The PDK used here is ASAP7 with modified .lib files: the timing, capacitance and power values were changed, while the .lef, .gds and wire RC files are unchanged. All results below are for the modified .lib, and differ from what the original PDK gives.

$ cat config.mk
export PLATFORM = asap7
export DESIGN_NAME = led_status_ctrl
export DESIGN_NICKNAME = d
export VERILOG_FILES = /design/src/rtl/led_pkg.sv /design/src/rtl/led_channel.sv /design/src/rtl/led_status_ctrl.sv
export SDC_FILE = /design/constraint.sdc
export NUM_CORES = 1
export LEC_CHECK = 0
export BC_NLDM_LIB_FILES = /design/modified/asap7sc7p5t_AO_RVT_FF_nldm_211120.lib /design/modified/asap7sc7p5t_INVBUF_RVT_FF_nldm_220122.lib /design/modified/asap7sc7p5t_OA_RVT_FF_nldm_211120.lib /design/modified/asap7sc7p5t_SIMPLE_RVT_FF_nldm_211120.lib /design/modified/asap7sc7p5t_SEQ_RVT_FF_nldm_220123.lib
export BUFFER_PORTS_ARGS = -buffer_cell BUFx2_ASAP7_75t_R
export CAP_MARGIN = 10
export CORE_ASPECT_RATIO = 0.6
export CORE_UTILIZATION = 50
export CORNER = BC
export DETAILED_ROUTE_END_ITERATION = 8
export PLACE_DENSITY = 0.79
export RECOVER_POWER = 100
export SETUP_SLACK_MARGIN = 2.0
export SYNTH_ARGS = -nofsm -noshare
export SYNTH_HDL_FRONTEND = slang
export SYNTH_SLANG_ARGS = --single-unit
$ cat constraint.sdc
# times in ps, capacitances in fF
create_clock -name clk48 -period 660 [get_ports clk48]
set_input_delay 99 -clock clk48 [delete_from_list [all_inputs] [get_ports clk48]]
set_output_delay 99 -clock clk48 [all_outputs]
set_load 2 [all_outputs]
$ cat src/rtl/led_pkg.sv
// Shared types for the status-LED driver: channel mode encoding and its legal upper bound.
package led_pkg;

    typedef enum logic [2:0] {
        LED_OFF     = 3'd0,
        LED_ON      = 3'd1,
        LED_BLINK   = 3'd2,
        LED_PWM     = 3'd3,
        LED_BREATHE = 3'd4
    } led_mode_t;

    localparam logic [2:0] LED_MODE_MAX = 3'd4;

endpackage

$ cat src/rtl/led_channel.sv
// One LED channel: holds its configuration, blink and breathe state, and decides whether it is lit.
module led_channel
    import led_pkg::*;
#(
    parameter int PWM_BITS    = 8,
    parameter int PERIOD_BITS = 16
) (
    input  logic                   clk48,
    input  logic                   rst,
    input  logic                   we_i,
    input  logic                   tick_i,
    input  led_mode_t              mode_i,
    input  logic [PWM_BITS-1:0]    level_i,
    input  logic [PERIOD_BITS-1:0] half_per_i,
    input  logic [PWM_BITS-1:0]    pwm_cnt_i,
    output logic                   lit_o
);

    localparam logic [PWM_BITS-1:0]    B_ONE = PWM_BITS'(1);
    localparam logic [PERIOD_BITS-1:0] P_ONE = PERIOD_BITS'(1);

    led_mode_t               mode_q, mode_d;
    logic [PWM_BITS-1:0]     level_q, level_d;
    logic [PERIOD_BITS-1:0]  half_q, half_d;
    logic [PERIOD_BITS-1:0]  cnt_q, cnt_d;
    logic                    phase_q, phase_d;
    logic [PWM_BITS-1:0]     bright_q, bright_d;
    logic                    down_q, down_d;

    // Full-scale duty means always lit, so the top code is not lost to the strict compare.
    function automatic logic duty_lit(input logic [PWM_BITS-1:0] cnt,
                                      input logic [PWM_BITS-1:0] duty);
        return (cnt < duty) || (duty == '1);
    endfunction

    always_comb begin
        mode_d   = mode_q;
        level_d  = level_q;
        half_d   = half_q;
        cnt_d    = cnt_q;
        phase_d  = phase_q;
        bright_d = bright_q;
        down_d   = down_q;
        if (we_i) begin
            mode_d   = mode_i;
            level_d  = level_i;
            half_d   = (half_per_i == '0) ? P_ONE : half_per_i;
            cnt_d    = '0;
            phase_d  = 1'b0;
            bright_d = '0;
            down_d   = 1'b0;
        end else if (tick_i) begin
            if (mode_q == LED_BLINK) begin
                if (cnt_q == half_q - P_ONE) begin
                    cnt_d   = '0;
                    phase_d = ~phase_q;
                end else begin
                    cnt_d = cnt_q + P_ONE;
                end
            end
            // Level 0 pins bright at 0 instead of reversing around an empty range.
            if (mode_q == LED_BREATHE && level_q != '0) begin
                if (!down_q) begin
                    if (bright_q >= level_q) begin
                        down_d   = 1'b1;
                        bright_d = bright_q - B_ONE;
                    end else begin
                        bright_d = bright_q + B_ONE;
                    end
                end else if (bright_q == '0) begin
                    down_d   = 1'b0;
                    bright_d = B_ONE;
                end else begin
                    bright_d = bright_q - B_ONE;
                end
            end
        end
    end

    always_ff @(posedge clk48) begin
        if (rst) begin
            mode_q   <= LED_OFF;
            level_q  <= '0;
            half_q   <= P_ONE;
            cnt_q    <= '0;
            phase_q  <= 1'b0;
            bright_q <= '0;
            down_q   <= 1'b0;
        end else begin
            mode_q   <= mode_d;
            level_q  <= level_d;
            half_q   <= half_d;
            cnt_q    <= cnt_d;
            phase_q  <= phase_d;
            bright_q <= bright_d;
            down_q   <= down_d;
        end
    end

    always_comb begin
        case (mode_q)
            LED_ON:      lit_o = 1'b1;
            LED_BLINK:   lit_o = phase_q;
            LED_PWM:     lit_o = duty_lit(pwm_cnt_i, level_q);
            LED_BREATHE: lit_o = duty_lit(pwm_cnt_i, bright_q);
            default:     lit_o = 1'b0;
        endcase
    end

endmodule

$ cat src/rtl/led_status_ctrl.sv
// Multi-channel status-LED driver: shared tick prescaler and PWM counter, config decode, registered LED outputs.
module led_status_ctrl
    import led_pkg::*;
#(
    parameter int NUM_CH      = 3,
    parameter int CLK_HZ      = 48_000_000,
    parameter int TICK_HZ     = 1_000,
    parameter int PWM_BITS    = 8,
    parameter int PERIOD_BITS = 16,
    parameter bit ACTIVE_LOW  = 1'b1
) (
    input  logic                   clk48,
    input  logic                   rst,
    input  logic                   cfg_valid,
    output logic                   cfg_ready,
    input  logic [3:0]             cfg_ch,
    input  logic [2:0]             cfg_mode,
    input  logic [PWM_BITS-1:0]    cfg_level,
    input  logic [PERIOD_BITS-1:0] cfg_half_per,
    output logic                   cfg_err,
    output logic                   tick,
    output logic [NUM_CH-1:0]      led
);

    localparam int DIV   = CLK_HZ / TICK_HZ;
    localparam int PRE_W = (DIV > 1) ? $clog2(DIV) : 1;
    localparam logic [PRE_W-1:0] PRE_LAST = PRE_W'(DIV - 1);

    logic [PRE_W-1:0]    pre_q, pre_d;
    logic                tick_q, tick_d;
    logic [PWM_BITS-1:0] pwm_q, pwm_d;
    logic                ready_q;
    logic                err_q, err_d;
    logic [NUM_CH-1:0]   led_q, led_d;
    logic [NUM_CH-1:0]   lit;
    logic                accept, ch_ok, mode_ok, wr_ok;

    always_comb begin
        accept  = cfg_valid & ready_q;
        ch_ok   = ({28'd0, cfg_ch} < 32'(NUM_CH));
        mode_ok = (cfg_mode <= LED_MODE_MAX);
        wr_ok   = accept & ch_ok & mode_ok;
        err_d   = accept & ~(ch_ok & mode_ok);
        tick_d  = (pre_q == PRE_LAST);
        pre_d   = tick_d ? '0 : pre_q + PRE_W'(1);
        pwm_d   = pwm_q + PWM_BITS'(1);
        led_d   = lit ^ {NUM_CH{ACTIVE_LOW}};
    end

    for (genvar i = 0; i < NUM_CH; i++) begin : g_ch
        led_channel #(
            .PWM_BITS    (PWM_BITS),
            .PERIOD_BITS (PERIOD_BITS)
        ) u_ch (
            .clk48      (clk48),
            .rst        (rst),
            .we_i       (wr_ok && (cfg_ch == 4'(i))),
            .tick_i     (tick_q),
            .mode_i     (led_mode_t'(cfg_mode)),
            .level_i    (cfg_level),
            .half_per_i (cfg_half_per),
            .pwm_cnt_i  (pwm_q),
            .lit_o      (lit[i])
        );
    end

    always_ff @(posedge clk48) begin
        if (rst) begin
            pre_q   <= '0;
            tick_q  <= 1'b0;
            pwm_q   <= '0;
            ready_q <= 1'b0;
            err_q   <= 1'b0;
            led_q   <= {NUM_CH{ACTIVE_LOW}};
        end else begin
            pre_q   <= pre_d;
            tick_q  <= tick_d;
            pwm_q   <= pwm_d;
            ready_q <= 1'b1;
            err_q   <= err_d;
            led_q   <= led_d;
        end
    end

    assign cfg_ready = ready_q;
    assign cfg_err   = err_q;
    assign tick      = tick_q;
    assign led       = led_q;

endmodule

$ cat asap7_excerpts/config.mk
# Excerpt of asap7/config.mk
# The design's config.mk overrides what is set with ?=.
export DONT_USE_CELLS          = *x1p*_ASAP7* *xp*_ASAP7*
export DONT_USE_CELLS          += SDF* ICG*
export IO_PLACER_H             ?= M4
export IO_PLACER_V             ?= M5
export MIN_ROUTING_LAYER       ?= M2
export MIN_CLK_ROUTING_LAYER   ?= M4
export MAX_ROUTING_LAYER       ?= M7
$ cat asap7_excerpts/tech.lef
# Excerpt of asap7/lef/asap7_tech_1x_201209.lef
LAYER M1
  TYPE ROUTING ;
  DIRECTION VERTICAL ;
  PITCH 0.036 ;
  WIDTH 0.018 ;
END M1
LAYER M2
  TYPE ROUTING ;
  DIRECTION HORIZONTAL ;
  WIDTH 0.018 ;
  PITCH 0.045 0.036 ;
END M2
LAYER M3
  TYPE ROUTING ;
  DIRECTION VERTICAL ;
  PITCH 0.036 ;
  WIDTH 0.018 ;
END M3
LAYER M4
  TYPE ROUTING ;
  DIRECTION HORIZONTAL ;
  PITCH 0.048 ;
  WIDTH 0.024 ;
END M4
LAYER M5
  TYPE ROUTING ;
  DIRECTION VERTICAL ;
  PITCH 0.048 ;
  WIDTH 0.024 ;
END M5
LAYER M6
  TYPE ROUTING ;
  DIRECTION HORIZONTAL ;
  PITCH 0.064 ;
  WIDTH 0.032 ;
END M6
LAYER M7
  TYPE ROUTING ;
  DIRECTION VERTICAL ;
  PITCH 0.064 ;
  WIDTH 0.032 ;
  TYPE ROUTING ;
  DIRECTION VERTICAL ;
END M7
# Excerpt of asap7/lef/asap7sc7p5t_28_R_1x_220121a.lef
SITE asap7sc7p5t
  CLASS CORE ;
  SIZE 0.054 BY 0.270 ;
END asap7sc7p5t
$ cat asap7_excerpts/setRC.tcl
# Excerpt of asap7/setRC.tcl
# Resistance in kohm and capacitance in fF, per um of wire. Final timing uses extracted values instead.
set_layer_rc -layer M2 -resistance 4.62311E-02 -capacitance 1.84542E-01
set_layer_rc -layer M3 -resistance 3.63251E-02 -capacitance 1.53955E-01
set_layer_rc -layer M4 -resistance 2.03083E-02 -capacitance 1.89434E-01
set_layer_rc -layer M5 -resistance 1.93005E-02 -capacitance 1.71593E-01
set_layer_rc -layer M6 -resistance 1.18619E-02 -capacitance 1.76146E-01
set_layer_rc -layer M7 -resistance 1.25311E-02 -capacitance 1.47030E-01
set_wire_rc -signal -resistance 3.23151E-02 -capacitance 1.73323E-01
set_wire_rc -clock -resistance 5.13971E-02 -capacitance 1.44549E-01
$ cat asap7_excerpts/modified/cells.lib
/* modified .lib (not the original values) */
/* An excerpt, not the whole library; the values are the modified ones that the flow read. It holds,
   for a selection of cell families, the type with the most total area after synthesis of the first
   run. It also covers part of the worst setup path after synthesis of the first run. Delay tables
   are given for some arcs of that path, cut to the rows and columns near its slews and loads. The
   other tables are samples, cut to their first index points. All files have the units and
   conditions of the first. Other cells, attributes and tables are omitted. */
/* /design/modified/asap7sc7p5t_AO_RVT_FF_nldm_211120.lib (modified) */
library (asap7sc7p5t_AO_RVT_FF_nldm_211120) {
  delay_model : table_lookup;
  capacitive_load_unit (1,ff);
  leakage_power_unit : "1pW";
  time_unit : "1ps";
  voltage_unit : "1V";
  input_threshold_pct_fall : 50;
  input_threshold_pct_rise : 50;
  nom_voltage : 0.77;
  output_threshold_pct_fall : 50;
  output_threshold_pct_rise : 50;
  slew_lower_threshold_pct_fall : 10;
  slew_lower_threshold_pct_rise : 10;
  slew_upper_threshold_pct_fall : 90;
  slew_upper_threshold_pct_rise : 90;
  lu_table_template (delay_template_7x7_x1) {
    variable_1 : input_net_transition;
    variable_2 : total_output_net_capacitance;
  }
  cell (AO21x1_ASAP7_75t_R) {
    area : 0.08748;
    leakage_power () {
      value : 117.282;
    }
    pin (Y) {
      direction : output;
      function : "(A1 * A2) + (B)";
      timing () {
        related_pin : "A1";
        timing_sense : positive_unate;
        timing_type : combinational;
        cell_rise (delay_template_7x7_x1) {
          index_1 ("5, 10");
          index_2 ("0.72, 1.44, 2.88");
          values ( \
            "18.5813, 22.0092, 28.149", \
            "19.9044, 23.3378, 29.4695" \
          );
        }
      }
    }
    pin (A1) {
      direction : input;
      capacitance : 0.824611;
    }
    pin (A2) {
      direction : input;
      capacitance : 0.84345;
    }
    pin (B) {
      direction : input;
      capacitance : 0.843836;
    }
  }
}
/* /design/modified/asap7sc7p5t_INVBUF_RVT_FF_nldm_220122.lib (modified) */
library (asap7sc7p5t_INVBUF_RVT_FF_nldm_211120) {
  lu_table_template (delay_template_7x7_x1) {
    variable_1 : input_net_transition;
    variable_2 : total_output_net_capacitance;
  }
  cell (BUFx2_ASAP7_75t_R) {
    area : 0.0729;
    leakage_power () {
      value : 125.249;
    }
    pin (Y) {
      direction : output;
      function : "A";
      timing () {
        related_pin : "A";
        timing_sense : positive_unate;
        timing_type : combinational;
        cell_fall (delay_template_7x7_x1) {
          index_1 ("10, 20, 40, 80");
          index_2 ("5.76, 11.52");
          values ( \
            "30.2851, 40.2785", \
            "34.8024, 44.735", \
            "42.0212, 52.0844", \
            "51.9752, 62.317" \
          );
        }
      }
    }
    pin (A) {
      direction : input;
      capacitance : 0.675139;
    }
  }
  cell (INVx1_ASAP7_75t_R) {
    area : 0.04374;
    leakage_power () {
      value : 51.2074;
    }
    pin (Y) {
      direction : output;
      function : "!A";
    }
    pin (A) {
      direction : input;
      capacitance : 0.875156;
    }
  }
  cell (INVx2_ASAP7_75t_R) {
    area : 0.05832;
    pin (Y) {
      direction : output;
      function : "!A";
      timing () {
        related_pin : "A";
        timing_sense : negative_unate;
        timing_type : combinational;
        cell_rise (delay_template_7x7_x1) {
          index_1 ("5, 10, 20");
          index_2 ("5.76, 11.52");
          values ( \
            "13.0584, 22.3026", \
            "15.0431, 24.356", \
            "19.3235, 28.6321" \
          );
        }
      }
    }
    pin (A) {
      direction : input;
      capacitance : 1.69018;
    }
  }
}
/* /design/modified/asap7sc7p5t_OA_RVT_FF_nldm_211120.lib (modified) */
library (asap7sc7p5t_OA_RVT_FF_nldm_211120) {
  lu_table_template (delay_template_7x7_x1) {
    variable_1 : input_net_transition;
    variable_2 : total_output_net_capacitance;
  }
  power_lut_template (power_template_7x7_x1) {
    variable_1 : input_transition_time;
    variable_2 : total_output_net_capacitance;
  }
  cell (OA211x2_ASAP7_75t_R) {
    area : 0.11664;
    leakage_power () {
      value : 117.561;
    }
    pin (Y) {
      direction : output;
      function : "(A1 * B * C) + (A2 * B * C)";
      internal_power () {
        related_pin : "C";
        when : "(!A1 * A2 * B)";
        rise_power (power_template_7x7_x1) {
          index_1 ("5, 10");
          index_2 ("1.44, 2.88, 5.76");
          values ( \
            "0.29992, 0.307761, 0.319828", \
            "0.297139, 0.304714, 0.316886" \
          );
        }
      }
    }
    pin (A1) {
      direction : input;
      capacitance : 0.535754;
    }
    pin (A2) {
      direction : input;
      capacitance : 0.564715;
    }
    pin (B) {
      direction : input;
      capacitance : 0.432647;
    }
    pin (C) {
      direction : input;
      capacitance : 0.442788;
    }
  }
  cell (OA21x2_ASAP7_75t_R) {
    area : 0.10206;
    pin (Y) {
      direction : output;
      function : "(A1 * B) + (A2 * B)";
      timing () {
        related_pin : "A1";
        timing_sense : positive_unate;
        timing_type : combinational;
        cell_fall (delay_template_7x7_x1) {
          index_1 ("5, 10");
          index_2 ("1.44, 2.88");
          values ( \
            "21.9156, 25.122", \
            "23.2917, 26.4916" \
          );
        }
      }
    }
    pin (A1) {
      direction : input;
      capacitance : 0.612173;
    }
    pin (A2) {
      direction : input;
      capacitance : 0.642005;
    }
    pin (B) {
      direction : input;
      capacitance : 0.629958;
    }
  }
}
/* /design/modified/asap7sc7p5t_SIMPLE_RVT_FF_nldm_211120.lib (modified) */
library (asap7sc7p5t_SIMPLE_RVT_FF_nldm_250407) {
  lu_table_template (delay_template_7x7) {
    variable_1 : input_net_transition;
    variable_2 : total_output_net_capacitance;
  }
  power_lut_template (power_template_7x7) {
    variable_1 : input_transition_time;
    variable_2 : total_output_net_capacitance;
  }
  cell (AND2x2_ASAP7_75t_R) {
    area : 0.08748;
    pin (Y) {
      direction : output;
      function : "(A * B)";
      timing () {
        related_pin : "A";
        timing_sense : positive_unate;
        timing_type : combinational;
        cell_fall (delay_template_7x7) {
          index_1 ("20, 40");
          index_2 ("1.44, 2.88");
          values ( \
            "17.636, 19.6451", \
            "22.3226, 24.4204" \
          );
        }
      }
    }
    pin (A) {
      direction : input;
      capacitance : 0.599459;
    }
    pin (B) {
      direction : input;
      capacitance : 0.611632;
    }
  }
  cell (AND3x1_ASAP7_75t_R) {
    area : 0.08748;
    cell_leakage_power : 74.7995;
    leakage_power () {
      value : 74.7995;
    }
    pin (Y) {
      direction : output;
      function : "(A * B * C)";
    }
    pin (A) {
      direction : input;
      capacitance : 0.692521;
    }
    pin (B) {
      direction : input;
      capacitance : 0.649194;
    }
    pin (C) {
      direction : input;
      capacitance : 0.684142;
    }
  }
  cell (MAJx2_ASAP7_75t_R) {
    area : 0.13122;
    cell_leakage_power : 113.849;
    leakage_power () {
      value : 113.849;
    }
    pin (Y) {
      direction : output;
      function : "(A * B) + (A * C) + (B * C)";
      timing () {
        related_pin : "A";
        timing_sense : positive_unate;
        timing_type : combinational;
        cell_rise (delay_template_7x7) {
          index_1 ("5, 10, 20");
          index_2 ("1.44, 2.88");
          values ( \
            "23.4441, 27.0712", \
            "25.4817, 29.1032", \
            "29.5123, 33.123" \
          );
        }
      }
    }
    pin (A) {
      direction : input;
      capacitance : 0.765703;
    }
    pin (B) {
      direction : input;
      capacitance : 1.45081;
    }
    pin (C) {
      direction : input;
      capacitance : 1.24939;
    }
  }
  cell (NAND2x1_ASAP7_75t_R) {
    area : 0.08748;
    cell_leakage_power : 57.688;
    leakage_power () {
      value : 57.688;
    }
    pin (Y) {
      direction : output;
      function : "(!A) + (!B)";
      timing () {
        related_pin : "A";
        timing_sense : negative_unate;
        timing_type : combinational;
        cell_rise (delay_template_7x7) {
          index_1 ("5, 10");
          index_2 ("0.72, 1.44, 2.88");
          values ( \
            "6.51415, 8.19605, 11.4654", \
            "7.89094, 9.58289, 12.8745" \
          );
        }
      }
      internal_power () {
        related_pin : "B";
        rise_power (power_template_7x7) {
          index_1 ("5, 10");
          index_2 ("0.72, 1.44");
          values ( \
            "0.466186, 0.509692", \
            "0.425189, 0.462935" \
          );
        }
      }
    }
    pin (A) {
      direction : input;
      capacitance : 1.2732;
    }
    pin (B) {
      direction : input;
      capacitance : 1.27505;
    }
  }
  cell (NOR2x1_ASAP7_75t_R) {
    area : 0.08748;
    cell_leakage_power : 77.9839;
    leakage_power () {
      value : 77.9839;
    }
    pin (Y) {
      direction : output;
      function : "(!A * !B)";
      timing () {
        related_pin : "A";
        timing_sense : negative_unate;
        timing_type : combinational;
        cell_fall (delay_template_7x7) {
          index_1 ("20, 40");
          index_2 ("2.88, 5.76");
          values ( \
            "18.2346, 25.6041", \
            "23.5943, 32.3649" \
          );
        }
      }
    }
    pin (A) {
      direction : input;
      capacitance : 1.45985;
    }
    pin (B) {
      direction : input;
      capacitance : 1.47961;
    }
  }
  cell (OR3x1_ASAP7_75t_R) {
    area : 0.08748;
    cell_leakage_power : 76.447;
    leakage_power () {
      value : 76.447;
    }
    pin (Y) {
      direction : output;
      function : "(A) + (B) + (C)";
      timing () {
        related_pin : "C";
        timing_sense : positive_unate;
        timing_type : combinational;
        cell_fall (delay_template_7x7) {
          index_1 ("5, 10, 20, 40, 80");
          index_2 ("0.72, 1.44, 2.88");
          values ( \
            "23.5002, 26.5551, 31.6237", \
            "24.5527, 27.6063, 32.6736", \
            "26.5789, 29.6185, 34.6881", \
            "29.6147, 32.7546, 37.9706", \
            "34.3539, 37.6222, 42.9918" \
          );
        }
      }
    }
    pin (A) {
      direction : input;
      capacitance : 0.627547;
    }
    pin (B) {
      direction : input;
      capacitance : 0.58866;
    }
    pin (C) {
      direction : input;
      capacitance : 0.620417;
    }
  }
  cell (XNOR2x2_ASAP7_75t_R) {
    area : 0.16038;
    cell_leakage_power : 142.016;
    leakage_power () {
      value : 142.016;
    }
    pin (Y) {
      direction : output;
      function : "(A * B) + (!A * !B)";
      timing () {
        related_pin : "A";
        timing_sense : non_unate;
        timing_type : combinational;
        cell_rise (delay_template_7x7) {
          index_1 ("5, 10");
          index_2 ("1.44, 2.88, 5.76");
          values ( \
            "18.6618, 20.7024, 24.3662", \
            "19.7016, 21.7472, 25.4072" \
          );
        }
      }
    }
    pin (A) {
      direction : input;
      capacitance : 1.17964;
    }
    pin (B) {
      direction : input;
      capacitance : 1.10563;
    }
  }
}
/* /design/modified/asap7sc7p5t_SEQ_RVT_FF_nldm_220123.lib (modified) */
library (asap7sc7p5t_SEQ_RVT_FF_nldm_220123) {
  lu_table_template (delay_template_7x7) {
    variable_1 : input_net_transition;
    variable_2 : total_output_net_capacitance;
  }
  power_lut_template (passive_power_template_7x1) {
    variable_1 : input_transition_time;
  }
  cell (DFFHQNx1_ASAP7_75t_R) {
    area : 0.2916;
    leakage_power () {
      value : 189.879;
    }
    pin (QN) {
      direction : output;
      function : "IQN";
      timing () {
        related_pin : "CLK";
        timing_sense : non_unate;
        timing_type : rising_edge;
        cell_rise (delay_template_7x7) {
          index_1 ("5, 10, 20");
          index_2 ("0.72, 1.44");
          values ( \
            "29.0292, 31.8941", \
            "30.3819, 33.2126", \
            "32.5869, 35.4535" \
          );
        }
      }
    }
    pin (CLK) {
      direction : input;
      capacitance : 0.605532;
      internal_power () {
        when : "(!D * !QN)";
        fall_power (passive_power_template_7x1) {
          index_1 ("5, 10");
          values ( \
            "0.992716, 0.984703" \
          );
        }
      }
    }
    pin (D) {
      direction : input;
      capacitance : 0.720766;
    }
    ff (IQN,IQNN) {
      clocked_on : "CLK";
      next_state : "!D";
    }
  }
}
(results with the modified .lib)
# ---- Use of the excerpt's cells after synthesis of the first run
# cell_type n total_area_um2
set synth_cells_by_type {}
lappend synth_cells_by_type {DFFHQNx1 189 55.112}
lappend synth_cells_by_type {NAND2x1 149 13.035}
lappend synth_cells_by_type {OA211x2 104 12.131}
lappend synth_cells_by_type {AND3x1 101 8.835}
lappend synth_cells_by_type {XNOR2x2 51 8.179}
lappend synth_cells_by_type {AND2x2 63 5.511}
lappend synth_cells_by_type {AO21x1 61 5.336}
lappend synth_cells_by_type {OR3x1 60 5.249}
lappend synth_cells_by_type {INVx1 96 4.199}
lappend synth_cells_by_type {BUFx2 55 4.010}
lappend synth_cells_by_type {OA21x2 37 3.776}
lappend synth_cells_by_type {NOR2x1 23 2.012}
lappend synth_cells_by_type {MAJx2 14 1.837}
lappend synth_cells_by_type {INVx2 2 0.117}
lappend synth_cells_by_type {{types not in the excerpt (26)} 275 34.773}
lappend synth_cells_by_type {{all cells} 1280 164.112}

# ---- Slew, load and delay along the worst setup path after synthesis of the first run
# Ideal clock, no wire load.
dict set report synth_launch {
  path_type {input -> register}
  port_arrival_ps 99.0
}
# cell_type arc edges in_slew_ps fanout load_cap_fF arc_delay_ps t_out_ps
set synth_path_arcs {}
lappend synth_path_arcs {OA21x2 {A1 to Y} {fall to fall} 0.0 1 0.62 18.7 117.7}
lappend synth_path_arcs {OR3x1 {C to Y} {fall to fall} 7.9 2 1.46 27.2 145.0}
lappend synth_path_arcs {OR3x1 {C to Y} {fall to fall} 14.6 3 2.72 33.0 178.0}
lappend synth_path_arcs {OR3x1 {C to Y} {fall to fall} 21.7 1 0.67 26.6 204.6}
lappend synth_path_arcs {BUFx2 {A to Y} {fall to fall} 10.5 10 8.36 35.0 239.6}
lappend synth_path_arcs {AND2x2 {B to Y} {fall to fall} 33.9 8 5.60 25.0 264.7}
lappend synth_path_arcs {INVx2 {A to Y} {fall to rise} 16.0 4 5.98 18.0 282.6}
lappend synth_path_arcs {NOR2x1 {A to Y} {rise to fall} 25.3 7 4.83 24.9 307.5}
lappend synth_path_arcs {BUFx2 {A to Y} {fall to fall} 33.1 10 6.30 40.5 348.0}
lappend synth_path_arcs {AND2x2 {A to Y} {fall to fall} 27.6 1 0.72 18.4 366.4}
dict set report synth_path_end {
  t_arrival_ps 366.4
  required_ps 654.6
  slack_ps 288.2
}

(results with the modified .lib)
==> results of run 1 <==
power groups by stage:
stage | logic, mW | registers (mW) | clock network (mW)
3_5_place_dp | 0.0612 | 0.618 | 0
6_report | 0.0620 | 0.595 | 0.555
4_1_cts | 0.0614 | 0.595 | 0.556
2_1_floorplan | 0.0514 | 0.617 | 0
3_3_place_gp | 0.0609 | 0.618 | 0
5_1_grt | 0.0641 | 0.594 | 0.572
cells in the mapped netlist (all sizes together), types with 8 or more instances:
master,count,share of area [%]
AOI211,11,1.2
XOR2,39,3.8
OR5,18,1.3
AO21,61,3.3
OR4,20,1.2
OA211,104,7.4
OR2,43,2.3
AND3,101,5.4
AO221,10,0.89
AO22,14,1.1
AND2,64,3.4
INV,98,2.6
NAND2,149,7.9
AND5,11,0.78
OR3,60,3.2
XNOR2,51,5.0
NOR2,23,1.2
OA21,37,2.3
BUF,60,2.7
AO32,8,0.57
AND4,34,2.1
DFFHQN,189,34
MAJ,14,1.1
OAI21,22,1.6
through the flow:
stage / hold WS, ps / setup WS [ps]
2_1_floorplan: 38.3 / 288
3_3_place_gp: 39.5 / 205
3_5_place_dp: 39.8 / 201
4_1_cts: 19.2 / 288
5_1_grt: 17.8 / 239
6_report: 22.3 / 246
worst max-delay path: stages:
cell and delay, ps:
BUFx2 23, OA21x2 21, OR3x1 28, OR3x1 34
OR3x1 104, BUFx2 108, OR2x2 41, AO21x1 25
registers in the layout (all words and copies together) (netlist names), 3 cells and up:
signal,count
g_ch.u_ch.bright_q,24
g_ch.u_ch.cnt_q,48
g_ch.u_ch.down_q,3
g_ch.u_ch.half_q,48
g_ch.u_ch.level_q,24
g_ch.u_ch.mode_q,9
g_ch.u_ch.phase_q,3
led,3
pre_q,16
pwm_q,8
kinds of logic (layout without fill, tap and decap cells):
logic type,after synthesis,count (layout),share of synthesized area [%]
xor+xnor,90,90,8.80
buf+inv,158,171,5.37
compound gates,299,299,21.5
simple gates,530,530,29.6
flops,189,189,33.6
fa+ha+maj,14,14,1.12
routing by layer:
metal  vias to the layer above  routed length [µm]
M1                        4576                   -
M2                        6584                1540
M3                         841                1400
M4                          64                 441
M5                           0                  62
M6                           0                   0
M7                           -                   0
layout make-up:
| cell class | instances | area [µm²] | share of cell area [%] |
|---|---|---|---|
| clock inverters | 9 | 1.14 | 0.656 |
| flip-flops and latches | 189 | 55.1 | 31.8 |
| repair buffers | 42 | 3.06 | 1.77 |
| multi-input cells | 933 | 100 | 57.8 |
| well taps | 102 | 2.97 | 1.72 |
| clock buffers | 22 | 6.50 | 3.75 |
| inverters | 98 | 4.30 | 2.48 |
worst paths after layout:
| kind | from | to | cells past startpoint |
|---|---|---|---|
| worst min register to register | pre_q[5] | pre_q[6] | 2 |
| worst max register to register | tick | g_ch[0].u_ch.cnt_q[15] | 7 |
| worst min-delay path | cfg_valid | cfg_err | 2 |
| worst max-delay path | cfg_mode[2] | g_ch[0].u_ch.half_q[0] | 8 |
==> impl_table.tex, run 1 <==
\begin{tabular}{lr}
\hline
Metric & Value \\
\hline
\multicolumn{2}{l}{\textbf{CTS}} \\
\quad Clock latency at the later pin of the worst-skew pair & 103 ps \\
\quad Number of buffers created by CTS & 17 \\
\quad Number of gates given a new drive strength after cts & 0 \\
\quad Clock-pin slew of the registers on the worst-case setup and hold paths & 20 ps \\
\quad Root cell of the clock tree & BUFx8 \\
\quad CTS tree & built \\
\quad Hold-fix buffers, CTS & 0 \\
\quad Total number of H-tree levels & 4 \\
\quad Number of buffers inserted to repair setup after CTS & 0 \\
\quad Largest buffer count on any clock path & 2 \\
\quad Clk sinks & 189 \\
\multicolumn{2}{l}{\textbf{Flow run}} \\
\quad Max-cap viol count & 0 \\
\multicolumn{2}{l}{\textbf{Pwr}} \\
\quad Combinational share of power & 5.1\% \\
\quad Sw Pwr & 0.262 mW \\
\quad Power share of the sequential group & 49.1\% \\
\quad Internal power consumption & 0.950 mW \\
\quad Worst VDD drop & 0.00293 V \\
\quad Total chip power & 1.21 mW \\
\quad Sw frac & 21.6\% \\
\quad Power density over the cells & 6990 mW/mm² \\
\quad Lkg Pwr & 142 nW \\
\quad Clock network power share & 45.8\% \\
\multicolumn{2}{l}{\textbf{Final layout}} \\
\quad Commonest cells after routing, fill and taps aside & 189 x DFFHQNx1, 149 x NAND2x1, 104 x OA211x2 \\
\quad Layout Cells excl Fill & 1,395 \\
\quad Post-layout net count & 1,315 \\
\quad Most common library cell in the layout ignoring fill and taps & DFFHQNx1 \\
\quad Final standard cell utilization of the core & 53.9\% \\
\quad Fillcell total & 1,519 \\
\quad Count of antenna diodes in the layout & 0 \\
\quad Fraction of layout instances using a drive strength above 1 & 34.3\% \\
\quad Area delta synth->final & 5.59\% \\
\quad Post-route cell area & 173 µm² \\
\multicolumn{2}{l}{\textbf{Synthesis}} \\
\quad Mean cell area of the mapped netlist & 0.128 µm² \\
\quad Cell count after synthesis & 1,280 \\
\quad Count of warnings emitted by yosys & 1 \\
\quad Top\_reg\_cell synth & DFFHQNx1 \\
\quad Count of cell types in the netlist & 40 \\
\quad Flip-flop and latch count after synthesis & 189 \\
\quad Summed instance area of the synthesized netlist & 164 µm² \\
\quad Part of the Yosys area used for sequential elements & 33.6\% \\
\quad Number of nets in the synthesized netlist & 1,314 \\
\quad Async SR Flop Fraction & 0\% \\
\multicolumn{2}{l}{\textbf{Timing}} \\
\quad Final-report hold violation count & 0 \\
\quad Worst slew pin tran & 278 ps \\
\quad Final count of negative-setup-slack endpoints & 0 \\
\quad Fmax achieved & 2420 MHz \\
\quad Worst slew slack as a fraction of its limit & 13.3\% \\
\quad Period Utilization, post-route & 62.7\% \\
\quad Crit path time final & 414 ps \\
\quad Setup clock skew after layout & 16.2 ps \\
\quad Total negative slack & 0 ps \\
\quad Number of pins with negative max-slew slack in the final report & 0 \\
\quad Unrepaired setup endpoints after global routing & false \\
\multicolumn{2}{l}{\textbf{Global routing}} \\
\quad First-pass GRT wire length & 5.36 mm \\
\quad Largest net degree at the start of global routing & 55 \\
\quad Gr busiest metal & M2 \\
\quad Vias in the first global route & 10,300 \\
\quad Aggregate global-route resource usage & 10.2\% \\
\quad M3 Use GR & 16.1\% \\
\quad M2 Resource Use GR & 29.0\% \\
\quad M4 GRT Util & 3.22\% \\
\quad Remaining Overflow, GRT & 0 \\
\multicolumn{2}{l}{\textbf{Route}} \\
\quad Detailed-route wire length per cell & 2.47 µm \\
\quad Total wirelength of the detailed-routed design & 3.45 mm \\
\quad Detail-routed via count per cell & 8.65 \\
\quad Violation count after the first detailed-routing iteration & 441 \\
\quad Vias & 12,100 \\
\quad Number of remaining DRC errors & 0 \\
\quad Drt pass-1 iters & 4 \\
\quad Remaining antenna violation count after routing & 0 \\
\multicolumn{2}{l}{\textbf{Worst setup path}} \\
\quad CP Capture Type & register \\
\quad Critical path type & input pin to register \\
\quad Setup slack of the most critical reg-to-reg path & 281 ps \\
\quad Maximum fanout encountered on the critical timing path & 29 \\
\quad Type of element launching the critical path & input pin \\
\quad Data arrival time of the worst path & 497 ps \\
\quad Required time of the critical path & 743 ps \\
\multicolumn{2}{l}{\textbf{Place}} \\
\quad Post-detailed-placement half-perimeter wirelength & 2.50 mm \\
\quad Placer congestion estimate & 0.576 \\
\quad Number of placed instances with taps included & 1,364 \\
\quad Total cell area at the placement stage & 166 µm² \\
\quad Buffers added on ports & 39 \\
\multicolumn{2}{l}{\textbf{Die}} \\
\quad Die height & 16.0 µm \\
\quad Die area & 407 µm² \\
\quad Overall die width & 25.4 µm \\
\quad Placeable core region & 321 µm² \\
\quad Number of top-level pins & 40 \\
\quad Initial Utilization & 51.1\% \\
\quad Standard-cell rows & 51 \\
\multicolumn{2}{l}{\textbf{Outcome}} \\
\quad Result of the run & complete, no violations \\
\multicolumn{2}{l}{\textbf{Worst hold path}} \\
\quad HP Class & input pin to register \\
\hline
\end{tabular}
(Power assumes the default switching activity.)
==> run 2: changes to the inputs <==
--- a/config.mk
+++ b/config.mk
@@ -5,6 +5,7 @@
 export SDC_FILE = /design/constraint.sdc
 export NUM_CORES = 1
 export LEC_CHECK = 0
+export ABC_AREA = 1
 export BC_NLDM_LIB_FILES = /design/modified/asap7sc7p5t_AO_RVT_FF_nldm_211120.lib /design/modified/asap7sc7p5t_INVBUF_RVT_FF_nldm_220122.lib /design/modified/asap7sc7p5t_OA_RVT_FF_nldm_211120.lib /design/modified/asap7sc7p5t_SIMPLE_RVT_FF_nldm_211120.lib /design/modified/asap7sc7p5t_SEQ_RVT_FF_nldm_220123.lib
 export BUFFER_PORTS_ARGS = -buffer_cell BUFx2_ASAP7_75t_R
 export CAP_MARGIN = 10
@@ -12,7 +13,7 @@
 export CORE_UTILIZATION = 50
 export CORNER = BC
 export DETAILED_ROUTE_END_ITERATION = 8
-export PLACE_DENSITY = 0.79
+export PLACE_DENSITY = 0.81
 export RECOVER_POWER = 100
 export SETUP_SLACK_MARGIN = 2.0
 export SYNTH_ARGS = -nofsm -noshare
==> constraint.sdc (replaced) <==
# times in ps, capacitances in fF
create_clock -name clk48 -period 350 [get_ports clk48]
set_input_delay 52.5 -clock clk48 [delete_from_list [all_inputs] [get_ports clk48]]
set_output_delay 52.5 -clock clk48 [all_outputs]
set_load 2 [all_outputs]
(results with the modified .lib)
==> run 2 against run 1 <==
  * Worst setup slack got worse by 190 ps
  * Register-to-register slack worse by 220 ps
  * Core utilization rose by 0.18 points
  * Non-clock buffer count is 39 higher
  * Die area increased by 11%
  * Sequential cell count did not move
  * Critical path depth grew 3
  * Wire length grew 3.5%
  * First-iteration DRC count fell by 30%
  * Worst hold slack lost 17 ps
  * Combinational power rose by 100%
  * Critical endpoint is now g_ch[1].u_ch.cnt_q[9]
==> impl_table.tex, run 2 <==
\begin{tabular}{lr}
\hline
Metric & Value \\
\hline
\multicolumn{2}{l}{\textbf{Worst setup path}} \\
\quad Type of element launching the critical path & register (was input pin) \\
\quad Setup slack of the most critical reg-to-reg path & 58 ps (was 281 ps) \\
\quad Launch point of the worst reg-to-reg path & g\_ch[1].u\_ch.half\_q[3] (was tick) \\
\quad CP Capture Type & register (unchanged) \\
\quad Required time of the critical path & 431 ps (was 743 ps) \\
\quad Maximum fanout encountered on the critical timing path & 12 (was 29) \\
\quad Critical path type & register to register (was input pin to register) \\
\quad Worst setup path startpoint & g\_ch[1].u\_ch.half\_q[3] (was cfg\_mode[2]) \\
\quad End point of the critical path & g\_ch[1].u\_ch.cnt\_q[9] (was g\_ch[0].u\_ch.half\_q[0]) \\
\quad R2r endpoint & g\_ch[1].u\_ch.cnt\_q[9] (was g\_ch[0].u\_ch.cnt\_q[15]) \\
\quad Data arrival time of the worst path & 372 ps (was 497 ps) \\
\quad R2R cell count & 11 (was 7) \\
\multicolumn{2}{l}{\textbf{Synthesis}} \\
\quad Count of cell types in the netlist & 38 (was 40) \\
\quad Count of warnings emitted by yosys & 1 (unchanged) \\
\quad Most numerous cell in the Yosys netlist & NAND2x1 (was DFFHQNx1) \\
\quad Cell count after synthesis & 1,499 (was 1,280) \\
\quad Summed instance area of the synthesized netlist & 184 µm² (was 164 µm²) \\
\quad Number of nets in the synthesized netlist & 1,533 (was 1,314) \\
\quad Flip-flop and latch count after synthesis & 189 (unchanged) \\
\quad Part of the Yosys area used for sequential elements & 30.0\% (was 33.6\%) \\
\quad Ranking of synthesized cells by area & DFFHQNx1 30\%, NAND2x1 11\%, XOR2x2 8.6\% (was DFFHQNx1 34\%, NAND2x1 7.9\%, OA211x2 7.4\%) \\
\quad Synth cell count leaders & 236 x NAND2x1, 207 x INVx1, 189 x DFFHQNx1 (was 189 x DFFHQNx1, 149 x NAND2x1, 104 x OA211x2) \\
\quad Portion of synthesized cell area occupied by the leading cell type & 30.0\% (was 33.6\%) \\
\quad Top\_reg\_cell synth & DFFHQNx1 (unchanged) \\
\quad Async SR Flop Fraction & 0\% (unchanged) \\
\quad Mean cell area of the mapped netlist & 0.123 µm² (was 0.128 µm²) \\
\quad Post-synth top area cell & DFFHQNx1 (unchanged) \\
\multicolumn{2}{l}{\textbf{Die}} \\
\quad Die height & 16.8 µm (was 16.0 µm) \\
\quad Overall die width & 26.7 µm (was 25.4 µm) \\
\quad Number of top-level pins & 40 (unchanged) \\
\quad Placeable core region & 360 µm² (was 321 µm²) \\
\quad Initial Utilization & 51.1\% (about the same) \\
\quad Die area & 451 µm² (was 407 µm²) \\
\quad Standard-cell rows & 54 (was 51) \\
\multicolumn{2}{l}{\textbf{Timing}} \\
\quad Final-report hold violation count & 0 (unchanged) \\
\quad Total negative slack & 0 ps (unchanged) \\
\quad Worst Slack Setup Final & 58.4 ps (was 246 ps) \\
\quad Fmax achieved & 3430 MHz \\
\quad Setup clock skew after layout & 8.30 ps (was 16.2 ps) \\
\quad Unrepaired setup endpoints after global routing & false (unchanged) \\
\quad Final count of negative-setup-slack endpoints & 0 (unchanged) \\
\quad Crit path time final & 292 ps \\
\quad Number of pins with negative max-slew slack in the final report & 0 (unchanged) \\
\quad Worst slew slack as a fraction of its limit & 47.6\% (was 13.3\%) \\
\quad Period Utilization, post-route & 83.3\% \\
\quad Worst slew pin tran & 168 ps (was 278 ps) \\
\multicolumn{2}{l}{\textbf{CTS}} \\
\quad CTS tree & built (unchanged) \\
\quad Largest buffer count on any clock path & 2 (unchanged) \\
\quad Total number of H-tree levels & 4 (unchanged) \\
\quad Number of buffers inserted to repair setup after CTS & 0 (unchanged) \\
\quad Number of buffers created by CTS & 17 (unchanged) \\
\quad Clk sinks & 189 (unchanged) \\
\quad Clock-pin slew of the registers on the worst-case setup and hold paths & 18 ps (was 20 ps) \\
\quad Root cell of the clock tree & BUFx8 (unchanged) \\
\quad Clock latency at the later pin of the worst-skew pair & 97 ps (was 103 ps) \\
\multicolumn{2}{l}{\textbf{Place}} \\
\quad Placer congestion estimate & 0.586 (was 0.576) \\
\quad Placement Setup Slack & 42.9 ps (was 201 ps) \\
\quad Total cell area at the placement stage & 186 µm² (was 166 µm²) \\
\quad Buffers added on ports & 39 (unchanged) \\
\quad Post-detailed-placement half-perimeter wirelength & 2.78 mm (was 2.50 mm) \\
\multicolumn{2}{l}{\textbf{Pwr}} \\
\quad Total chip power & 2.27 mW (was 1.21 mW) \\
\quad Power density over the cells & 11,700 mW/mm² (was 6990 mW/mm²) \\
\quad Lkg Pwr & 157 nW (was 142 nW) \\
\quad Worst VDD drop & 0.00599 V (was 0.00293 V) \\
\multicolumn{2}{l}{\textbf{Route}} \\
\quad Number of remaining DRC errors & 0 (unchanged) \\
\quad Detailed-route wire length per cell & 2.15 µm (was 2.47 µm) \\
\quad Violation count after the first detailed-routing iteration & 310 (was 441) \\
\quad Total wirelength of the detailed-routed design & 3.57 mm (was 3.45 mm) \\
\quad Drt pass-1 iters & 4 (unchanged) \\
\quad Vias & 12,500 (was 12,100) \\
\quad Remaining antenna violation count after routing & 0 (unchanged) \\
\quad Detail-routed via count per cell & 7.53 (was 8.65) \\
\multicolumn{2}{l}{\textbf{Worst hold path}} \\
\quad HP Class & input pin to register (unchanged) \\
\multicolumn{2}{l}{\textbf{Outcome}} \\
\quad Result of the run & complete, no violations (unchanged) \\
\multicolumn{2}{l}{\textbf{Flow run}} \\
\quad Max-cap viol count & 0 (unchanged) \\
\multicolumn{2}{l}{\textbf{Final layout}} \\
\quad Most common library cell in the layout ignoring fill and taps & NAND2x1 (was DFFHQNx1) \\
\quad Commonest cells after routing, fill and taps aside & 237 x NAND2x1, 211 x INVx1, 189 x DFFHQNx1 (was 189 x DFFHQNx1, 149 x NAND2x1, 104 x OA211x2) \\
\quad Largest registers ranked by flip-flop count & g\_ch.u\_ch.cnt\_q (48), g\_ch.u\_ch.half\_q (48) (unchanged) \\
\quad Count of antenna diodes in the layout & 0 (unchanged) \\
\quad Post-route cell area & 195 µm² (was 173 µm²) \\
\quad Post-layout net count & 1,575 (was 1,315) \\
\quad Fraction of layout instances using a drive strength above 1 & 28.1\% (was 34.3\%) \\
\quad Area delta synth->final & 6.02\% (was 5.59\%) \\
\quad Final standard cell utilization of the core & 54.1\% (was 53.9\%) \\
\multicolumn{2}{l}{\textbf{Global routing}} \\
\quad Largest net degree at the start of global routing & 25 (was 55) \\
\quad Vias in the first global route & 11,200 (was 10,300) \\
\quad Aggregate global-route resource usage & 9.72\% (was 10.2\%) \\
\quad First-pass GRT wire length & 5.62 mm (was 5.36 mm) \\
\quad Remaining Overflow, GRT & 0 (unchanged) \\
\hline
\end{tabular}
## run 2: cell count changes in the layout (fill, tap and decap cells not counted), moves of 29 or more
cell,delta
OAI22x1,+65
NAND3x1,+38
BUFx2,+35
AO21x1,-29
NOR2x1,+43
INVx1,+114
OR2x2,-35
AND3x1,+57
OA211x2,-103
OR3x1,-58
NAND2x1,+88
XOR2x2,+59
## run 2: layer usage
layer / part of all wire (%) / global-route usage, % / vias up / wire length, µm
M6: 0 / 0 / 0 / 0
M4: 11 / 2.62 / 59 / 401
M7: 0 / 0 / - / 0
M5: 1.4 / 1.62 / 2 / 49
M3: 43 / 16.9 / 743 / 1520
M1: - / - / 4977 / -
M2: 45 / 26.6 / 6720 / 1600
## run 2: timing repair
action                                  CTS  global route
endpoints found under the setup margin    0             0
hold buffers                             27             0
resized for setup                         0             0
endpoints found under the hold margin    79             0
## run 2: cell families after synthesis
kind of cell / count (synthesis) / share of synthesized area, %
buf+inv: 271 / 7.96
simple gates: 668 / 34.3
flops: 189 / 30.0
compound gates: 214 / 14.2
xor+xnor: 142 / 12.4
fa+ha+maj: 15 / 1.07
## run 2: worst min path at each step
stage | from | end | slack, ps | cells after the start
global route | cfg_level[5] | g_ch[0].u_ch.level_q[5] | 2 | 3
global placement | g_ch[1].u_ch.half_q[15] | g_ch[1].u_ch.half_q[15] | 35 | 1
CTS | cfg_level[4] | g_ch[0].u_ch.level_q[4] | 0.8 | 3
finish | cfg_level[5] | g_ch[0].u_ch.level_q[5] | 5 | 3
floorplan | g_ch[2].u_ch.half_q[15] | g_ch[2].u_ch.half_q[15] | 33 | 1
detailed placement | g_ch[1].u_ch.half_q[15] | g_ch[1].u_ch.half_q[15] | 36 | 1
## run 2: report_power, final
group | switching (mW) | internal (mW) | leakage, nW
sequential | 0.00697 | 1.11 | 38.9
combinational | 0.0659 | 0.0575 | 108
clock | 0.397 | 0.634 | 10.4
total | 0.470 | 1.80 | 157
## run 2: stage by stage
step	hold slack, ps	instances
3_3_place_gp	35.1	1603
4_1_cts	0.832	1661
2_1_floorplan	33.3	1499
6_report	4.82	1661
5_1_grt	1.67	1661
3_5_place_dp	35.9	1603
## run 2: critical path, cell delays in order, from the launching register on
cell	delay, ps
DFFHQNx1	44
NAND2x1	21
NOR2x1	20
AND2x2	22
XOR2x2	23
XOR2x2	17
AND2x2	13
NAND3x1	9
NOR2x1	14
NAND3x1	33
NAND2x1	36
NOR2x1	15
## run 2: final cells by class
| cell class | count | area [µm²] |
|---|---|---|
| flip-flops and latches | 189 | 55.1 |
| fillers | 1727 | 165 |
| clock buffers | 25 | 6.97 |
| clock inverters | 6 | 0.423 |
| multi-input cells | 1039 | 114 |
| well taps | 108 | 3.15 |
| repair buffers | 81 | 6.05 |
| inverters | 213 | 9.36 |
==> run 3: changes to the inputs <==
--- a/config.mk
+++ b/config.mk
@@ -5,7 +5,7 @@
 export SDC_FILE = /design/constraint.sdc
 export NUM_CORES = 1
 export LEC_CHECK = 0
-export ABC_AREA = 1
+export ABC_AREA = 0
 export BC_NLDM_LIB_FILES = /design/modified/asap7sc7p5t_AO_RVT_FF_nldm_211120.lib /design/modified/asap7sc7p5t_INVBUF_RVT_FF_nldm_220122.lib /design/modified/asap7sc7p5t_OA_RVT_FF_nldm_211120.lib /design/modified/asap7sc7p5t_SIMPLE_RVT_FF_nldm_211120.lib /design/modified/asap7sc7p5t_SEQ_RVT_FF_nldm_220123.lib
 export BUFFER_PORTS_ARGS = -buffer_cell BUFx2_ASAP7_75t_R
 export CAP_MARGIN = 10
==> constraint.sdc (replaced) <==
# times in ps, capacitances in fF
create_clock -name clk48 -period 250 [get_ports clk48]
set_input_delay 37.5 -clock clk48 [delete_from_list [all_inputs] [get_ports clk48]]
set_output_delay 37.5 -clock clk48 [all_outputs]
set_load 2 [all_outputs]
(results with the modified .lib)
==> run 3 against run 2 <==
  * The run now ends with setup timing unresolved
  * Register-to-register slack got worse by 100 ps
  * Maximum frequency decreased by 1.6%
  * Sequential cell count unchanged
  * Critical path depth shrank 3
  * Sequential power up 41%
  * Worst hold slack lost 2.1 ps
  * Global-route usage rose by 1.7 points
  * Cell count grew 5.0%
  * Clock power increased by 39%
==> impl_table.tex, run 3 (same netlist as run 1, synthesis figures left out) <==
\begin{tabular}{lr}
\hline
Metric & Value \\
\hline
\multicolumn{2}{l}{\textbf{Outcome}} \\
\quad Result of the run & complete, but fails checks (was complete, no violations) \\
\quad Violations in the final reports & setup timing \\
\multicolumn{2}{l}{\textbf{Timing}} \\
\quad Setup clock skew after layout & 9.15 ps (was 8.30 ps) \\
\quad Fmax achieved & 3380 MHz (was 3430 MHz) \\
\quad Worst slew pin tran & 93.2 ps (was 168 ps) \\
\quad Number of pins with negative max-slew slack in the final report & 0 (unchanged) \\
\quad Unrepaired setup endpoints after global routing & true (was false) \\
\quad Final-report hold violation count & 0 (unchanged) \\
\quad Total negative slack & -1849 ps (was 0 ps) \\
\quad Worst slew slack as a fraction of its limit & 70.9\% (was 47.6\%) \\
\quad Period Utilization, post-route & 119\% (was 83.3\%) \\
\quad Final count of negative-setup-slack endpoints & 82 (was 0) \\
\quad Worst Slack Setup Final & -46.3 ps (was 58.4 ps) \\
\quad Crit path time final & 296 ps (was 292 ps) \\
\multicolumn{2}{l}{\textbf{CTS}} \\
\quad CTS tree & built (unchanged) \\
\quad Largest buffer count on any clock path & 2 (unchanged) \\
\quad Root cell of the clock tree & BUFx8 (unchanged) \\
\quad Clock latency at the later pin of the worst-skew pair & 97 ps (about the same) \\
\quad Clock-pin slew of the registers on the worst-case setup and hold paths & 20 ps (was 18 ps) \\
\quad Clk sinks & 189 (unchanged) \\
\quad Total number of H-tree levels & 4 (unchanged) \\
\quad Number of buffers created by CTS & 17 (unchanged) \\
\multicolumn{2}{l}{\textbf{Die}} \\
\quad Initial Utilization & 51.1\% (about the same) \\
\quad Number of top-level pins & 40 (unchanged) \\
\quad Placeable core region & 321 µm² (was 360 µm²) \\
\quad Die height & 16.0 µm (was 16.8 µm) \\
\quad Standard-cell rows & 51 (was 54) \\
\quad Overall die width & 25.4 µm (was 26.7 µm) \\
\quad Die area & 407 µm² (was 451 µm²) \\
\multicolumn{2}{l}{\textbf{Route}} \\
\quad Total wirelength of the detailed-routed design & 3.93 mm (was 3.57 mm) \\
\quad Number of remaining DRC errors & 0 (unchanged) \\
\quad Violation count after the first detailed-routing iteration & 351 (was 310) \\
\quad Detailed-route wire length per cell & 2.25 µm (was 2.15 µm) \\
\quad Drt pass-1 iters & 4 (unchanged) \\
\quad Vias & 13,700 (was 12,500) \\
\quad Remaining antenna violation count after routing & 0 (unchanged) \\
\quad Detail-routed via count per cell & 7.83 (was 7.53) \\
\multicolumn{2}{l}{\textbf{Worst setup path}} \\
\quad Path length in cells of the critical path & 8 (was 11) \\
\quad Launch point of the worst reg-to-reg path & tick (was g\_ch[1].u\_ch.half\_q[3]) \\
\quad Critical path type & register to register (unchanged) \\
\quad Ordered list of cells on the worst path & BUFx6f, OR5x1, OR5x1, OR5x1, OR3x1, OR3x1, XOR2x2, AND2x4 (was NAND2x1, NOR2x1, AND2x2, XOR2x2, XOR2x2, AND2x2, NAND3x1, NOR2x1, NAND3x1, NAND2x1, NOR2x1) \\
\quad Required time of the critical path & 337 ps (was 431 ps) \\
\quad Setup slack of the most critical reg-to-reg path & -46 ps (was 58 ps) \\
\quad R2r endpoint & g\_ch[0].u\_ch.cnt\_q[15] (was g\_ch[1].u\_ch.cnt\_q[9]) \\
\quad CP Capture Type & register (unchanged) \\
\quad Crit path buffers/inverters & 1 (was 0) \\
\quad Maximum fanout encountered on the critical timing path & 5 (was 12) \\
\quad Slowest stage cell on the critical path & OR5x1 (was DFFHQNx1) \\
\quad Type of element launching the critical path & register (unchanged) \\
\quad R2R cell count & 8 (was 11) \\
\quad Largest stage delay on the critical path & 44 ps (about the same) \\
\quad Dominant cell type by count on the critical path & OR5x1 (was NOR2x1) \\
\quad Delay-heaviest family, CP & simple AND/OR/NAND/NOR gates (unchanged) \\
\quad Data arrival time of the worst path & 384 ps (was 372 ps) \\
\multicolumn{2}{l}{\textbf{Final layout}} \\
\quad Fraction of layout instances using a drive strength above 1 & 51.8\% (was 28.1\%) \\
\quad Post-route cell area & 206 µm² (was 195 µm²) \\
\quad Layout Cells excl Fill & 1,744 (was 1,661) \\
\quad Largest registers ranked by flip-flop count & g\_ch.u\_ch.cnt\_q (48), g\_ch.u\_ch.half\_q (48) (unchanged) \\
\quad Area delta synth->final & 25.6\% (was 6.02\%) \\
\quad Commonest cells after routing, fill and taps aside & 248 x BUFx3, 173 x DFFHQNx1, 149 x NAND2x1 (was 237 x NAND2x1, 211 x INVx1, 189 x DFFHQNx1) \\
\quad Most common library cell in the layout ignoring fill and taps & BUFx3 (was NAND2x1) \\
\quad Count of antenna diodes in the layout & 0 (unchanged) \\
\quad Post-layout net count & 1,663 (was 1,575) \\
\multicolumn{2}{l}{\textbf{Flow run}} \\
\quad Max-cap viol count & 0 (unchanged) \\
\multicolumn{2}{l}{\textbf{Pwr}} \\
\quad Power density over the cells & 15,700 mW/mm² (was 11,700 mW/mm²) \\
\quad Lkg Pwr & 209 nW (was 157 nW) \\
\quad Worst VDD drop & 0.00893 V (was 0.00599 V) \\
\multicolumn{2}{l}{\textbf{Worst hold path}} \\
\quad HP Class & input pin to register (unchanged) \\
\quad Launch instance of the worst min-delay path & cfg\_half\_per[8] (was cfg\_level[5]) \\
\quad Endpoint, Worst Hold & g\_ch[2].u\_ch.half\_q[8] (was g\_ch[0].u\_ch.level\_q[5]) \\
\quad Worst hold path stage count & 3 (unchanged) \\
\multicolumn{2}{l}{\textbf{Global routing}} \\
\quad Largest net degree at the start of global routing & 31 (was 25) \\
\quad Aggregate global-route resource usage & 11.5\% (was 9.72\%) \\
\quad Remaining Overflow, GRT & 0 (unchanged) \\
\quad Vias in the first global route & 12,000 (was 11,200) \\
\quad First-pass GRT wire length & 6.05 mm (was 5.62 mm) \\
\multicolumn{2}{l}{\textbf{Place}} \\
\quad Total cell area at the placement stage & 191 µm² (was 186 µm²) \\
\quad Placer congestion estimate & 0.585 (was 0.586) \\
\quad Buffers added on ports & 39 (unchanged) \\
\quad Post-detailed-placement half-perimeter wirelength & 2.86 mm (was 2.78 mm) \\
\quad Number of placed instances with taps included & 1,620 (was 1,603) \\
\hline
\end{tabular}
## run 3: changes by cell type in the layout (fill, tap and decap cells not counted), sizes merged, moves of 65 or more
cell	change
OA211	+103
AND3	-67
OAI22	-65
INV	-112
BUF	+301
NAND2	-89
## run 3: per-layer routing
metal / track usage, % / wire [µm] / vias up / share of wire (%)
M3: 20.2 / 1740 / 1034 / 44
M1: - / - / 5280 / -
M7: 0 / 0 / - / 0
M6: 0 / 0 / 0 / 0
M2: 30.6 / 1530 / 7281 / 39
M4: 3.40 / 603 / 66 / 15
M5: 2.10 / 61 / 0 / 1.6
## run 3: how the worst max path moves through the flow
stage | start | to | slack [ps]
6_report | tick | g_ch[0].u_ch.cnt_q[15] | -46
5_1_grt | tick | g_ch[0].u_ch.cnt_q[15] | -51
4_1_cts | g_ch[1].u_ch.cnt_q[1] | g_ch[1].u_ch.cnt_q[15] | -55
3_5_place_dp | g_ch[1].u_ch.cnt_q[0] | g_ch[1].u_ch.cnt_q[15] | -69
3_3_place_gp | g_ch[1].u_ch.cnt_q[0] | g_ch[1].u_ch.cnt_q[15] | -67
2_1_floorplan | g_ch[1].u_ch.cnt_q[1] | g_ch[1].u_ch.cnt_q[15] | -77
## run 3: power by group
part	leakage, nW	internal, mW	total (mW)	switching [mW]
clock	10.2	0.828	1.43	0.605
sequential	39.8	1.56	1.57	0.0103
combinational	159	0.135	0.236	0.100
total	209	2.52	3.23	0.716
## run 3: stage by stage
stage                     utilization (%)  hold WS (ps)  power [mW]  worst slack, ps
after global placement               59.4          39.7        1.83            -66.6
after detailed placement             59.4          39.9        1.83            -68.8
after CTS                            63.8         0.365        3.23            -54.8
final                                64.1          2.68        3.23            -46.3
after floorplan                         -          38.3        1.77            -77.3
after global routing                 64.1         0.602        3.28            -50.9
## run 3: what timing repair did
| item | CTS | global route |
|---|---|---|
| setup buffers | 23 | 21 |
| cloned | 5 | 0 |
| resized for setup | 27 | 14 |
| hold buffers | 47 | 2 |
| pin swaps | 88 | 47 |
| endpoints found under the hold margin | 78 | 2 |
| endpoints found under the setup margin | 80 | 83 |
## run 3: cell type report
cell class | instances | area, µm²
clock buffers | 22 | 6.21
clock inverters | 10 | 1.22
fillers | 1521 | 115
inverters | 98 | 4.84
multi-input cells | 938 | 102
flip-flops and latches | 189 | 55.3
well taps | 102 | 2.97
repair buffers | 385 | 33.5
## run 3: worst reg2reg max path, stage by stage (launching register included)
cell      delay (ps)
DFFHQNx1          39
BUFx6f            27
OR5x1             40
OR5x1             45
OR5x1             41
OR3x1             30
OR3x1             30
XOR2x2            24
AND2x4            12
